$ cat config.mk
export PLATFORM = ihp-sg13g2
export DESIGN_NAME = image_writer_flat
export DESIGN_NICKNAME = d
export VERILOG_FILES = /design/src/rtl/image_pkg.sv /design/src/rtl/image_writer_if.sv /design/src/rtl/raster_counter.sv /design/src/rtl/image_writer.sv /design/src/flat_wrapper.sv
export SDC_FILE = /design/constraint.sdc
export NUM_CORES = 1
export LEC_CHECK = 0
export ABC_AREA = 1
export BUFFER_PORTS_ARGS = -buffer_cell sg13g2_buf_2
export CORE_AREA = 20 20 119 103
export DETAILED_ROUTE_END_ITERATION = 12
export DIE_AREA = 0 0 139 123
export PLACE_DENSITY = 0.84
export SYNTH_ARGS = -nofsm -noshare
export SYNTH_HDL_FRONTEND = slang
export SYNTH_SLANG_ARGS = --single-unit
$ cat constraint.sdc
create_clock -name clk -period 2.3 [get_ports clk]
set_input_delay 0.46 -clock clk [delete_from_list [all_inputs] [get_ports clk]]
set_output_delay 0.46 -clock clk [all_outputs]
set_load 0.01 [all_outputs]
$ cat src/rtl/image_pkg.sv
// Shared frame geometry and writer state encoding. The VGA read side imports
// this package too, so both ends of the image RAM agree on the frame layout.
package image_pkg;

  localparam int IMG_W      = 100;
  localparam int IMG_H      = 100;
  localparam int ADDR_W     = 14;
  localparam int DATA_W     = 8;
  localparam int IMG_PIXELS = IMG_W * IMG_H;

  typedef enum logic [1:0] {
    IDLE,
    WRITE,
    DONE
  } state_t;

  // Counter width able to hold 0..n-1, never narrower than one bit.
  function automatic int cnt_w(input int n);
    return (n > 1) ? $clog2(n) : 1;
  endfunction

endpackage

$ cat src/rtl/image_writer_if.sv
// Pixel stream in, RAM write port out. The writer connects through the slave
// modport; the source/display/RAM side connects through the master modport.
interface image_writer_if #(
  parameter int ADDR_W = image_pkg::ADDR_W,
  parameter int DATA_W = image_pkg::DATA_W
);

  logic              pix_valid;
  logic [DATA_W-1:0] pix_data;
  logic              pix_ready;
  logic              wr_allow;
  logic              mem_we;
  logic [ADDR_W-1:0] mem_addr;
  logic [DATA_W-1:0] mem_wdata;

  modport slave (
    input  pix_valid, pix_data, wr_allow,
    output pix_ready, mem_we, mem_addr, mem_wdata
  );

  modport master (
    output pix_valid, pix_data, wr_allow,
    input  pix_ready, mem_we, mem_addr, mem_wdata
  );

endinterface

$ cat src/rtl/raster_counter.sv
// Raster-order column/row/linear-address counter with a last-pixel flag.
// The linear address steps by one per pixel, so no multiplier is needed.
module raster_counter
  import image_pkg::*;
#(
  parameter int W      = IMG_W,
  parameter int H      = IMG_H,
  parameter int ADDR_W = image_pkg::ADDR_W
) (
  input  logic              clk,
  input  logic              rst,
  input  logic              clr,
  input  logic              inc,
  output logic [ADDR_W-1:0] addr,
  output logic              last
);

  localparam int CW = cnt_w(W);
  localparam int RW = cnt_w(H);

  logic [CW-1:0] col;
  logic [RW-1:0] row;

  assign last = (col == CW'(W - 1)) && (row == RW'(H - 1));

  // NOTE: state registers use non-blocking assignments so every register in
  // this clock edge sees the pre-edge values of the others.
  always_ff @(posedge clk) begin
    if (rst || clr) begin
      col  <= '0;
      row  <= '0;
      addr <= '0;
    end else if (inc) begin
      if (last) begin
        // Wrap to the origin so the counters never pass the final pixel.
        col  <= '0;
        row  <= '0;
        addr <= '0;
      end else if (col == CW'(W - 1)) begin
        col  <= '0;
        row  <= row + 1'b1;
        addr <= addr + 1'b1;
      end else begin
        col  <= col + 1'b1;
        addr <= addr + 1'b1;
      end
    end
  end

endmodule

$ cat src/rtl/image_writer.sv
// Writes a raster-ordered pixel stream into the frame RAM, only while the
// display grants access, with a one-cycle registered write port.
module image_writer
  import image_pkg::*;
#(
  parameter int IMG_W  = image_pkg::IMG_W,
  parameter int IMG_H  = image_pkg::IMG_H,
  parameter int ADDR_W = image_pkg::ADDR_W,
  parameter int DATA_W = image_pkg::DATA_W
) (
  input  logic           clk,
  input  logic           rst,
  input  logic           start,
  image_writer_if.slave  bus,
  output logic           busy,
  output logic           frame_done,
  output logic           err_abort
);

  state_t            state;
  state_t            state_next;
  logic              accept;
  logic              last;
  logic [ADDR_W-1:0] addr;

  assign accept = bus.pix_valid && bus.pix_ready;

  // Any start rewinds to address 0; in WRITE it also flags the abort.
  raster_counter #(
    .W      (IMG_W),
    .H      (IMG_H),
    .ADDR_W (ADDR_W)
  ) u_raster (
    .clk  (clk),
    .rst  (rst),
    .clr  (start),
    .inc  (accept),
    .addr (addr),
    .last (last)
  );

  always_ff @(posedge clk) begin
    if (rst) state <= IDLE;
    else     state <= state_next;
  end

  // NOTE: every combinational output gets a default first, so no path leaves
  // it unassigned and no latch is inferred.
  always_comb begin
    state_next = state;
    case (state)
      IDLE:    if (start) state_next = WRITE;
      WRITE:   if (!start && accept && last) state_next = DONE;
      DONE:    state_next = start ? WRITE : IDLE;
      default: state_next = IDLE;
    endcase
  end

  always_comb begin
    bus.pix_ready = (state == WRITE) && bus.wr_allow && !start;
    busy          = (state != IDLE);
    frame_done    = (state == DONE);
  end

  // A write registered in the same cycle as rst is intentionally dropped.
  always_ff @(posedge clk) begin
    if (rst) begin
      bus.mem_we    <= 1'b0;
      bus.mem_addr  <= '0;
      bus.mem_wdata <= '0;
      err_abort     <= 1'b0;
    end else begin
      bus.mem_we <= accept;
      if (accept) begin
        bus.mem_addr  <= addr;
        bus.mem_wdata <= bus.pix_data;
      end
      if (start && (state == WRITE)) err_abort <= 1'b1;
    end
  end

endmodule
$ cat src/flat_wrapper.sv
// flat-port wrapper written by rule: the top's interface ports become plain ports
module image_writer_flat import image_pkg::*;
#(
  parameter int IMG_W  = image_pkg::IMG_W,
  parameter int IMG_H  = image_pkg::IMG_H,
  parameter int ADDR_W = image_pkg::ADDR_W,
  parameter int DATA_W = image_pkg::DATA_W
)
  (clk, rst, start, busy, frame_done, err_abort, bus_pix_valid, bus_pix_data, bus_wr_allow, bus_pix_ready, bus_mem_we, bus_mem_addr, bus_mem_wdata);
  image_writer_if #(.ADDR_W(ADDR_W), .DATA_W(DATA_W)) bus_i ();
  input  logic clk;
  input  logic rst;
  input  logic start;
  output logic busy;
  output logic frame_done;
  output logic err_abort;
  input wire logic [$bits(bus_i.pix_valid)-1:0] bus_pix_valid;
  input wire logic [$bits(bus_i.pix_data)-1:0] bus_pix_data;
  input wire logic [$bits(bus_i.wr_allow)-1:0] bus_wr_allow;
  output wire logic [$bits(bus_i.pix_ready)-1:0] bus_pix_ready;
  output wire logic [$bits(bus_i.mem_we)-1:0] bus_mem_we;
  output wire logic [$bits(bus_i.mem_addr)-1:0] bus_mem_addr;
  output wire logic [$bits(bus_i.mem_wdata)-1:0] bus_mem_wdata;
  assign bus_i.pix_valid = bus_pix_valid;
  assign bus_i.pix_data = bus_pix_data;
  assign bus_i.wr_allow = bus_wr_allow;
  assign bus_pix_ready = bus_i.pix_ready;
  assign bus_mem_we = bus_i.mem_we;
  assign bus_mem_addr = bus_i.mem_addr;
  assign bus_mem_wdata = bus_i.mem_wdata;
  image_writer #(.IMG_W(IMG_W), .IMG_H(IMG_H), .ADDR_W(ADDR_W), .DATA_W(DATA_W)) u_core (.clk(clk), .rst(rst), .start(start), .bus(bus_i), .busy(busy), .frame_done(frame_done), .err_abort(err_abort));
endmodule
==> results of run 1 <==
## state kept, by name, indices dropped and copies added (netlist names)
name	flops
u_core.u_raster.row	7
u_core.bus.mem_wdata	8
u_core.bus.mem_we	1
u_core.u_raster.addr	14
u_core.err_abort	1
u_core.bus.mem_addr	14
u_core.state	2
u_core.u_raster.col	7
## Yosys cell counts (all sizes together)
| master | number | area (sq um) |
|---|---|---|
| nand4 | 2 | 21.8 |
| nor2b | 6 | 54.4 |
| nand2b | 3 | 32.7 |
| a21oi | 30 | 272 |
| nor3 | 28 | 254 |
| and2 | 1 | 9.07 |
| nor2 | 46 | 341 |
| tiehi | 1 | 7.26 |
| inv | 43 | 236 |
| nand3 | 12 | 109 |
| xnor2 | 2 | 29.0 |
| buf | 10 | 81.6 |
| dfrbpq | 54 | 2650 |
| nand2 | 34 | 247 |
| nor4 | 2 | 21.8 |
| o21ai | 22 | 200 |
| and3 | 1 | 12.7 |
## area by class of cell
type / instances / area, sq um
Fill cell: 402 / 2340
Inverter: 43 / 236
Clock inverter: 2 / 10.9
Clock buffer: 9 / 131
Timing Repair Buffer: 53 / 455
Tie cell: 54 / 392
Sequential cell: 54 / 2650
Multi-Input combinational cell: 189 / 1600
## report_power, final
| part | total (uW) | internal, uW | switching (uW) |
|---|---|---|---|
| combinational | 62.6 | 20.5 | 42.1 |
| sequential | 1280 | 1280 | 3.72 |
| clock | 340 | 147 | 193 |
## path summary, 6_finish.rpt
check                                               to  cells after the start                    from
worst min-delay path            u_core.bus.mem_addr[1]                      2  u_core.bus.mem_addr[1]
worst min register to register  u_core.bus.mem_addr[1]                      2  u_core.bus.mem_addr[1]
worst max-delay path            u_core.u_raster.col[5]                     11            bus_wr_allow
worst max register to register  u_core.u_raster.col[5]                     10         u_core.state[0]
## logic make-up (layout without fill, tap and decap cells)
family                 count (synthesis)  in the layout  share of synthesized area (%)
other                                  1             54                          0.159
AO/OA/AOI/OAI                         52             52                           10.3
flip-flops                            54             54                           57.8
XOR/XNOR                               2              2                          0.635
buffers and inverters                 53            107                           6.94
AND/OR/NAND/NOR                      135            135                           24.1
## worst max-delay path: cells and delay by family
family / cells / cell delay, ns
simple gates: 6 / 0.73
compound gates: 1 / 0.04
buf+inv: 4 / 0.37
## placed cells by master (no fill, tap or decap)
master / count
buf_1: 14
dfrbpq_1: 54
nor2_2: 2
nor2b_1: 6
a21oi_1: 30
buf_4: 9
nand4_1: 2
o21ai_1: 22
and3_1: 1
nor4_1: 2
buf_2: 39
nand2b_2: 1
nand2_1: 34
and2_1: 1
xnor2_1: 2
nor2_1: 44
inv_1: 44
nand2b_1: 2
nor3_1: 28
inv_2: 1
tiehi: 54
nand3_1: 12
## per-layer routing
metal	part of all wire, %	vias up	global-route usage [%]
Metal2	57	918	17.8
Metal5	0	-	0
Metal4	2.7	0	0
Metal3	41	43	9.52
Metal1	-	1160	-
## through the flow
| step | hold WS [ns] | area [sq um] |
|---|---|---|
| 6_report | 0.288 | 5470 |
| 5_1_grt | 0.306 | 5470 |
| 4_1_cts | 0.292 | 5470 |
| 3_5_place_dp | 0.278 | 5330 |
| 3_3_place_gp | 0.275 | 5330 |
| 2_1_floorplan | 0.264 | 4960 |
==> results.md, run 1 <==
* # diodes at 0
* Period utilisation layout at approximately two thirds
* Pwr Total at 1690 uW
* Final cell count without fillers at approximately 400
* TritonRoute pass-1 iters at 4
* Leakage at 0.163 uW
* Total negative slack at 0 ns
* Max-Slew Margin vs Limit at between 80% and 90%
* Metal3 wire length at ~3.2 mm
* Clk Latency, worst-skew pair at around 0.24 ns
* Clock sink count at 54
* DRC viols at 0
* Setup Skew at about 0.0042 ns
* IO buf count at 39
* Max-cap violations at 0
* 1st-iter DRT viols at about 120
* Slowest cell on the critical path: nand3_1
* Metal4 WL at around 210 microns
* Sequential cell area fraction in the yosys report at 57.8%
* Synthesized cell area at between 4000 and 5000 sq um
* Hpwl dp at about 6.3 mm
* Routability cong. at approximately 0.47
* Setup bufs post-CTS at 0
* Hold Vio Cnt, Final at 0
* Outcome: finished clean
* Global-route wire length before repair at 12.7 mm
* Pre-CTS setup slack at 0.569 ns
* Drt via density at between 5 and 6
* Pwr per Cell Area at slightly above 300 nW/um^2
* Global Route Usage Sum at under 10%
* Final core utilization at between 70 and 80%
* Post-layout min period at roughly 1.5 ns
* Synth Register Bits at 54
* Layout cell share with drive strength beyond 1 at around 13%
* Die Wd at around 140 microns
* Largest net degree at the start of global routing at 9
* Overflow after GRT at 0
* CTS Root Cell: buf_4
* Fin nets at approximately 420
* Critical Path AT at around 1.6 ns
* Cell mode on critical path: nand2_1
* Yosys warnings at 1
* Hold Crit Class: reg2reg
* Final Max Slew Viols at 0
* Tapcell Cnt at 0
* Wire length on Metal2 at 4.46 mm
* Final worst slack at approximately 0.8 ns
* Achievable clock frequency at 0.672 GHz
* Area delta synth->final at 19.7%
* Core area at 7810 sq um
* CP endpoint kind: flip-flop
* Max-fanout violation count at 0
* Drt wl/cell at approximately 19 microns
* Die ar. at roughly 17,000 sq um
* H-tree level count at 3
* Slowest cell delay on critical path at roughly 0.28 ns
* Clock-pin transition on the worst setup and hold timing paths at approximately 0.050 ns
* Die H at ~120 microns
* Vias in the first global route at 2,086
* Cts hold-fix bufs at 0
* Post-synthesis cell count at 297
* TritonCTS Buffers at 9
* Syn Area/Cell at about 15 sq um
* Flop2flop setup slack at 0.84 ns
* I/O pins at 40
* Worst-Margin Slew at about 0.31 ns
* Worst-path cell chain: buf_2 -> inv_1 -> nor2_1 -> nand3_1 -> buf_1 -> nor2_1 -> nand2_1 -> inv_1 -> nand2_1 -> nand2_1 -> a21oi_1
* Critical path type: in2reg
* Clock Path Buffers at 2
* Post-Route WL at between 7 and 8 mm
* Antenna violations before repair at 0
* Post_cts resized at 0
* Cells after DPL at 393
* VDD IR max at about 0.0025 V
* Post-route ant nets at 0
* Max FO, Critical Path at 7
* Initial core utilization at between 50 and 60%
* Via count at between 2k and 2.5k
* Worst EP required at approximately 2.4 ns
* Rows at 21
* Final setup violation count at 0
* CTS tree: done
* Netlist cell types at 21
* Worst Setup Start Kind: primary input
* RSZ-0062 raised after global routing: no
Note: power is estimated with default switching activity, not from simulation.
==> inputs of run 2 (changes only) <==
Settings changed: CORE_AREA 20 20 119 103 to 20 20 127 109, DIE_AREA 0 0 139 123 to 0 0 147 129, PLACE_DENSITY 0.84 to 0.77.
Clock period 2.3 ns to 1.2 ns, I/O delays scaled along.
==> run 2 against run 1 <==
Against the previous run:
- register-to-register slack lost 0.75 ns
- highest routed layer unchanged
- die area is 11% higher
- routed wire length shrank 0.32%
- flip-flop and latch count unchanged
- total power grew 92%
- first-iteration DRC count fell by 29%
- utilization is 5.4 points lower
- hold slack worse by 0.13 ns
- via count rose by 0.85%
==> results.md, run 2 (synthesis results as in run 1) <==
* Rows at 22 (+4.8%)
* Hpwl dp at 6.36 mm (+0.29%)
* Post-route ant nets at 0 (unchanged)
* Critical path type: reg2reg
* Post-Route WL at 7.84 mm (-0.32%)
* Largest net degree at the start of global routing at 9 (unchanged)
* Commonest non-fill, non-tap cells in the layout: tiehi (54), dfrbpq_1 (53), buf_2 (48)
* Die Wd at 147 microns (+5.8%)
* Worst-path cell chain: inv_2 -> nor2_2 -> nand3_1 -> buf_1 -> nor2_2 -> buf_8 -> nand2b_2 -> inv_1 -> nor2_1 -> nor3_1
* IO buf count at 39 (unchanged)
* Worst-Margin Slew at 0.250 ns (-0.0619 ns)
* Antenna violations before repair at 0 (unchanged)
* Largest registers: u_core.bus.mem_addr x14, u_core.u_raster.addr x14, u_core.bus.mem_wdata x8
* Max FO, Critical Path at 8 (+1)
* Delay-heaviest family, CP: simple AND/OR/NAND/NOR gates
* Final setup violation count at 0 (unchanged)
* Achievable clock frequency at roughly 0.90 GHz
* 1st-iter DRT viols at 83 (-29%)
* Fillers at 454 (+13%)
* Leakage at 0.220 uW (+34%)
* Placed Area at 5520 sq um (+3.5%)
* CTS tree: done
* # diodes at 0 (unchanged)
* Max-fanout violation count at 0 (unchanged)
* Leading cell type in the layout, fill and taps excluded: tiehi
* TritonCTS Buffers at 9 (unchanged)
* Hold Vio Cnt, Final at 0 (unchanged)
* TritonRoute pass-1 iters at 4 (unchanged)
* Period utilisation layout at roughly 90%
* Clk Latency, worst-skew pair at 0.23 ns (about the same)
* Drt wl/cell at 18.3 microns (-5.9%)
* CP endpoint kind: flip-flop
* Pre-CTS setup slack at -0.103 ns (-0.672 ns)
* Global Route Usage Sum at 5.93% (-0.64 points)
* Slowest cell on the critical path: dfrbpq_2
* Fin nets at 441 (+5.8%)
* DRC viols at 0 (unchanged)
* Global-route wire length before repair at 12.6 mm (-1.4%)
* Vias in the first global route at 2,201 (+5.5%)
* CTS Root Cell: buf_4
* Core area at 8860 sq um (+13%)
* Drt via density at 5.00 (-4.8%)
* Pwr per Cell Area at 564 nW/um^2 (+83%)
* Cell mode on critical path: nor2_2
* Outcome: finished clean
* Slowest cell delay on critical path at 0.21 ns (-0.07 ns)
* Die ar. at 19,000 sq um (+11%)
* Clock-pin transition on the worst setup and hold timing paths at 0.05 ns (about the same)
* Worst Setup Start Kind: flip-flop
* Max-Slew Margin vs Limit at 90.0% (+2.5 points)
* Final worst slack at 0.0942 ns (-0.718 ns)
* Clock sink count at 54 (unchanged)
* Via count at 2,139 (+0.85%)
* Final instance area at 5740 sq um (+4.8%)
* Clock Path Buffers at 2 (unchanged)
* Die H at 129 microns (+4.9%)
* Setup Skew at 0.00373 ns (-0.000450 ns)
* RSZ-0062 raised after global routing: no
* Routability cong. at 0.476 (+1.8%)
* Layout cell share with drive strength beyond 1 at 16.4% (+3.5 points)
* Initial core utilization at 51.6% (-6.9 points)
* Max-cap violations at 0 (unchanged)
* Post-layout min period at around 1.1 ns
* I/O pins at 40 (unchanged)
* Overflow after GRT at 0 (unchanged)
* VDD IR max at 0.00514 V (+100%)
* CP Buf/Inv Count at 4 (unchanged)
* Final Max Slew Viols at 0 (unchanged)
* Area delta synth->final at 25.4%
* Critical Path AT at 1.21 ns (-0.40 ns)
* Hold Crit Class: in2reg
* Worst EP required at 1.30 ns (-1.12 ns)
* Tapcell Cnt at 0 (unchanged)
* H-tree level count at 3 (unchanged)
==> run 2: changes by cell type in the layout (fill, tap and decap cells not counted), moves of 3 or more <==
| cell | delta |
|---|---|
| nor3_1 | -3 |
| nor3_2 | +3 |
| buf_1 | +12 |
| buf_2 | +9 |
==> run 2: area by class of cell <==
class,count,area (sq um),share of cell area (%)
tie,54,392,6.83
clock inverter,2,10.9,0.190
multi-input combinational,189,1630,28.5
clock buffer,9,131,2.28
sequential,54,2650,46.2
timing repair buffer,77,686,12.0
inverter,43,236,4.11
==> run 2: report_power, final <==
group	internal (uW)	switching (uW)	total [uW]
registers	2450	7.38	2460
logic	46.9	82.0	129
clock network	281	361	643
total	2780	450	3230
==> run 2: worst register-to-register path, delay by kind of cell (launching register included) <==
kind | cells | stage delay [ns]
flops | 1 | 0.21
buf+inv | 4 | 0.31
simple gates | 6 | 0.46
==> run 2: what timing repair did <==
item / 4_1_cts / 5_1_grt
hold buffers: 0 / 0
setup buffers: 2 / 3
resized for setup: 0 / 9
endpoints found under the setup margin: 6 / 21
==> run 2: stage by stage <==
| stage | TNS [ns] | hold WS (ns) | util [%] | instances | power, uW |
|---|---|---|---|---|---|
| final | 0 | 0.155 | 64.7 | 428 | 3230 |
| after global routing | 0 | 0.138 | 64.7 | 428 | 3330 |
| after CTS | 0 | 0.147 | 64.1 | 425 | 3250 |
| after detailed placement | -0.768 | 0.279 | 62.3 | 412 | 2620 |
| after global placement | -0.0338 | 0.274 | 62.3 | 412 | 2610 |
| after floorplan | 0 | 0.264 | - | 350 | 2560 |
==> run 2: path summary, 6_finish.rpt <==
kind / startpoint / endpoint / slack, ns / cells past startpoint
max: u_core.state[0] / u_core.u_raster.row[2] / 0.09 / 10
min: rst / u_core.state[0] / 0.16 / 2
max reg2reg: u_core.state[0] / u_core.u_raster.row[2] / 0.09 / 10
min reg2reg: u_core.bus.mem_addr[2] / u_core.bus.mem_addr[2] / 0.29 / 2
==> run 2: routing by layer <==
| layer | GRT usage [%] | up-vias | wire, microns |
|---|---|---|---|
| Metal1 | - | 1210 | - |
| Metal2 | 15.3 | 892 | 4400 |
| Metal3 | 9.24 | 37 | 3180 |
| Metal4 | 0 | 0 | 259 |
| Metal5 | 0 | - | 0 |
==> inputs of run 3 (changes only) <==
Settings changed: RECOVER_POWER set to 100.
==> run 3 against run 2 <==
Against the previous run:
- final area decreased by 0.89%
- combinational power decreased by 3%
- fmax decreased by 0.41%
- setup slack got worse by 0.0046 ns
- critical endpoint unchanged
- cell count unchanged
- global-route usage unchanged
==> results.md, run 3 (synthesis results as in run 1) <==
* Cells after DPL at 412 (unchanged)
* Period utilisation layout at 92.5% (+0.38 points)
* Final cell count without fillers at 428 (unchanged)
* # diodes at 0 (unchanged)
* Hold Path Stages at 2 (unchanged)
* TritonRoute pass-1 iters at 4 (unchanged)
* Die H at 129 microns (unchanged)
* Hold Crit Class: in2reg
* Drt via density at 5.00 (about the same)
* Hpwl dp at 6.36 mm (unchanged)
* Global Route Usage Sum at 5.93% (unchanged)
* Fillers at 472 (+4.0%)
* Max-Slew Margin vs Limit at 90.0% (unchanged)
* TritonCTS Buffers at 9 (unchanged)
* Routability cong. at 0.476 (unchanged)
* VDD IR max at 0.00521 V (+1.4%)
* I/O pins at 40 (unchanged)
* Clock sink count at 54 (unchanged)
* Critical Path AT at 1.21 ns (about the same)
* Pre-CTS setup slack at -0.103 ns (unchanged)
* Initial core utilization at 51.6% (unchanged)
* Largest net degree at the start of global routing at 9 (unchanged)
* Post-layout min period at 1.11 ns (+0.00456 ns)
* Pwr per Cell Area at 568 nW/um^2 (+0.81%)
* Drt wl/cell at 18.2 microns (-0.38%)
* Clk Latency, worst-skew pair at 0.23 ns (about the same)
* Outcome: finished clean
* H-tree level count at 3 (unchanged)
* Max-fanout violation count at 0 (unchanged)
* Overflow after GRT at 0 (unchanged)
* Die ar. at 19,000 sq um (unchanged)
* Leakage at 0.218 uW (-0.93%)
* Layout cell share with drive strength beyond 1 at 9.81% (-6.5 points)
* Antenna violations before repair at 0 (unchanged)
* Global-route wire length before repair at 12.6 mm (unchanged)
* Clock-pin transition on the worst setup and hold timing paths at 0.05 ns (about the same)
* IO buf count at 39 (unchanged)
* DRC viols at 0 (unchanged)
* Core area at 8860 sq um (unchanged)
* Via count at 2,138 (-0.047%)
* Die Wd at 147 microns (unchanged)
* Tapcell Cnt at 0 (unchanged)
* CP endpoint kind: flip-flop
* Worst-Margin Slew at 0.250 ns (unchanged)
* Fin nets at 441 (unchanged)
* RSZ-0062 raised after global routing: no
* Post-route ant nets at 0 (unchanged)
* CTS tree: done
* Worst EP required at 1.30 ns (about the same)
* Final Max Slew Viols at 0 (unchanged)
* Achievable clock frequency at 0.901 GHz (-0.41%)
* Largest registers: u_core.bus.mem_addr x14, u_core.u_raster.addr x14, u_core.bus.mem_wdata x8
* 1st-iter DRT viols at 71 (-14%)
* Vias in the first global route at 2,201 (unchanged)
* Commonest non-fill, non-tap cells in the layout: buf_1 (54), tiehi (54), dfrbpq_1 (53)
* Final setup violation count at 0 (unchanged)
* Final worst slack at 0.0896 ns (-0.00456 ns)
* Clock Path Buffers at 2 (unchanged)
* Critical path type: reg2reg
* Rows at 22 (unchanged)
* Area delta synth->final at 24.3%
* Max-cap violations at 0 (unchanged)
* Post-Route WL at 7.81 mm (-0.38%)
* Hold Vio Cnt, Final at 0 (unchanged)
* Setup Skew at 0.00421 ns (+0.000471 ns)
* CTS Root Cell: buf_4
* Reg2reg path depth at 10 (unchanged)
* Worst Setup Start Kind: flip-flop
* Max FO, Critical Path at 8 (unchanged)
-- run 3: worst paths after layout --
check	start	end	slack (ns)
max	u_core.state[0]	u_core.u_raster.row[2]	0.09
min	rst	u_core.state[0]	0.16
min reg2reg	u_core.bus.mem_wdata[4]	u_core.bus.mem_wdata[4]	0.29
max reg2reg	u_core.state[0]	u_core.u_raster.row[2]	0.09
-- run 3: critical path, cell delays in order, from the launching register on --
cell and delay [ns]:
dfrbpq_2 0.21, inv_2 0.04, nor2_2 0.05, nand3_1 0.14, buf_1 0.12, nor2_2 0.08, buf_8 0.10, nand2b_2 0.06
inv_1 0.05, nor2_1 0.03, nor3_1 0.10
-- run 3: repair_timing --
action / 4_1_cts / 5_1_grt
hold endpoints to repair: 0 / 0
setup endpoints to repair: 6 / 21
cloned: 0 / 0
hold buffers: 0 / 0
setup buffers: 2 / 3
gates resized for setup: 0 / 9
-- run 3: routing by layer --
layer	wire length, microns	GRT usage (%)
Metal5	0	0
Metal2	4490	15.3
Metal3	3160	9.24
Metal4	149	0
-- run 3: area by class of cell --
class                      instances  area (sq um)  share of cell area [%]
clock buffer                       9           131                    2.30
tie                               54           392                    6.89
timing repair buffer              77           635                    11.2
sequential                        54          2650                    46.6
inverter                          43           236                    4.15
clock inverter                     2          10.9                   0.192
multi-input combinational        189          1630                    28.7
-- run 3: per-stage QoR --
stage / power [uW] / hold WS, ns / setup TNS [ns] / utilization [%] / instance area, sq um
global placement: 2610 / 0.274 / -0.0338 / 62.3 / 5520
detailed placement: 2620 / 0.279 / -0.768 / 62.3 / 5520
CTS: 3250 / 0.147 / 0 / 64.1 / 5680
finish: 3230 / 0.164 / 0 / 64.1 / 5680
floorplan: 2560 / 0.264 / 0 / - / 4960
global route: 3330 / 0.138 / 0 / 64.1 / 5680
-- run 3: report_power, final --
part / switching (uW) / internal (uW)
registers: 7.05 / 2450
logic: 82.6 / 42.5
clock network: 363 / 281
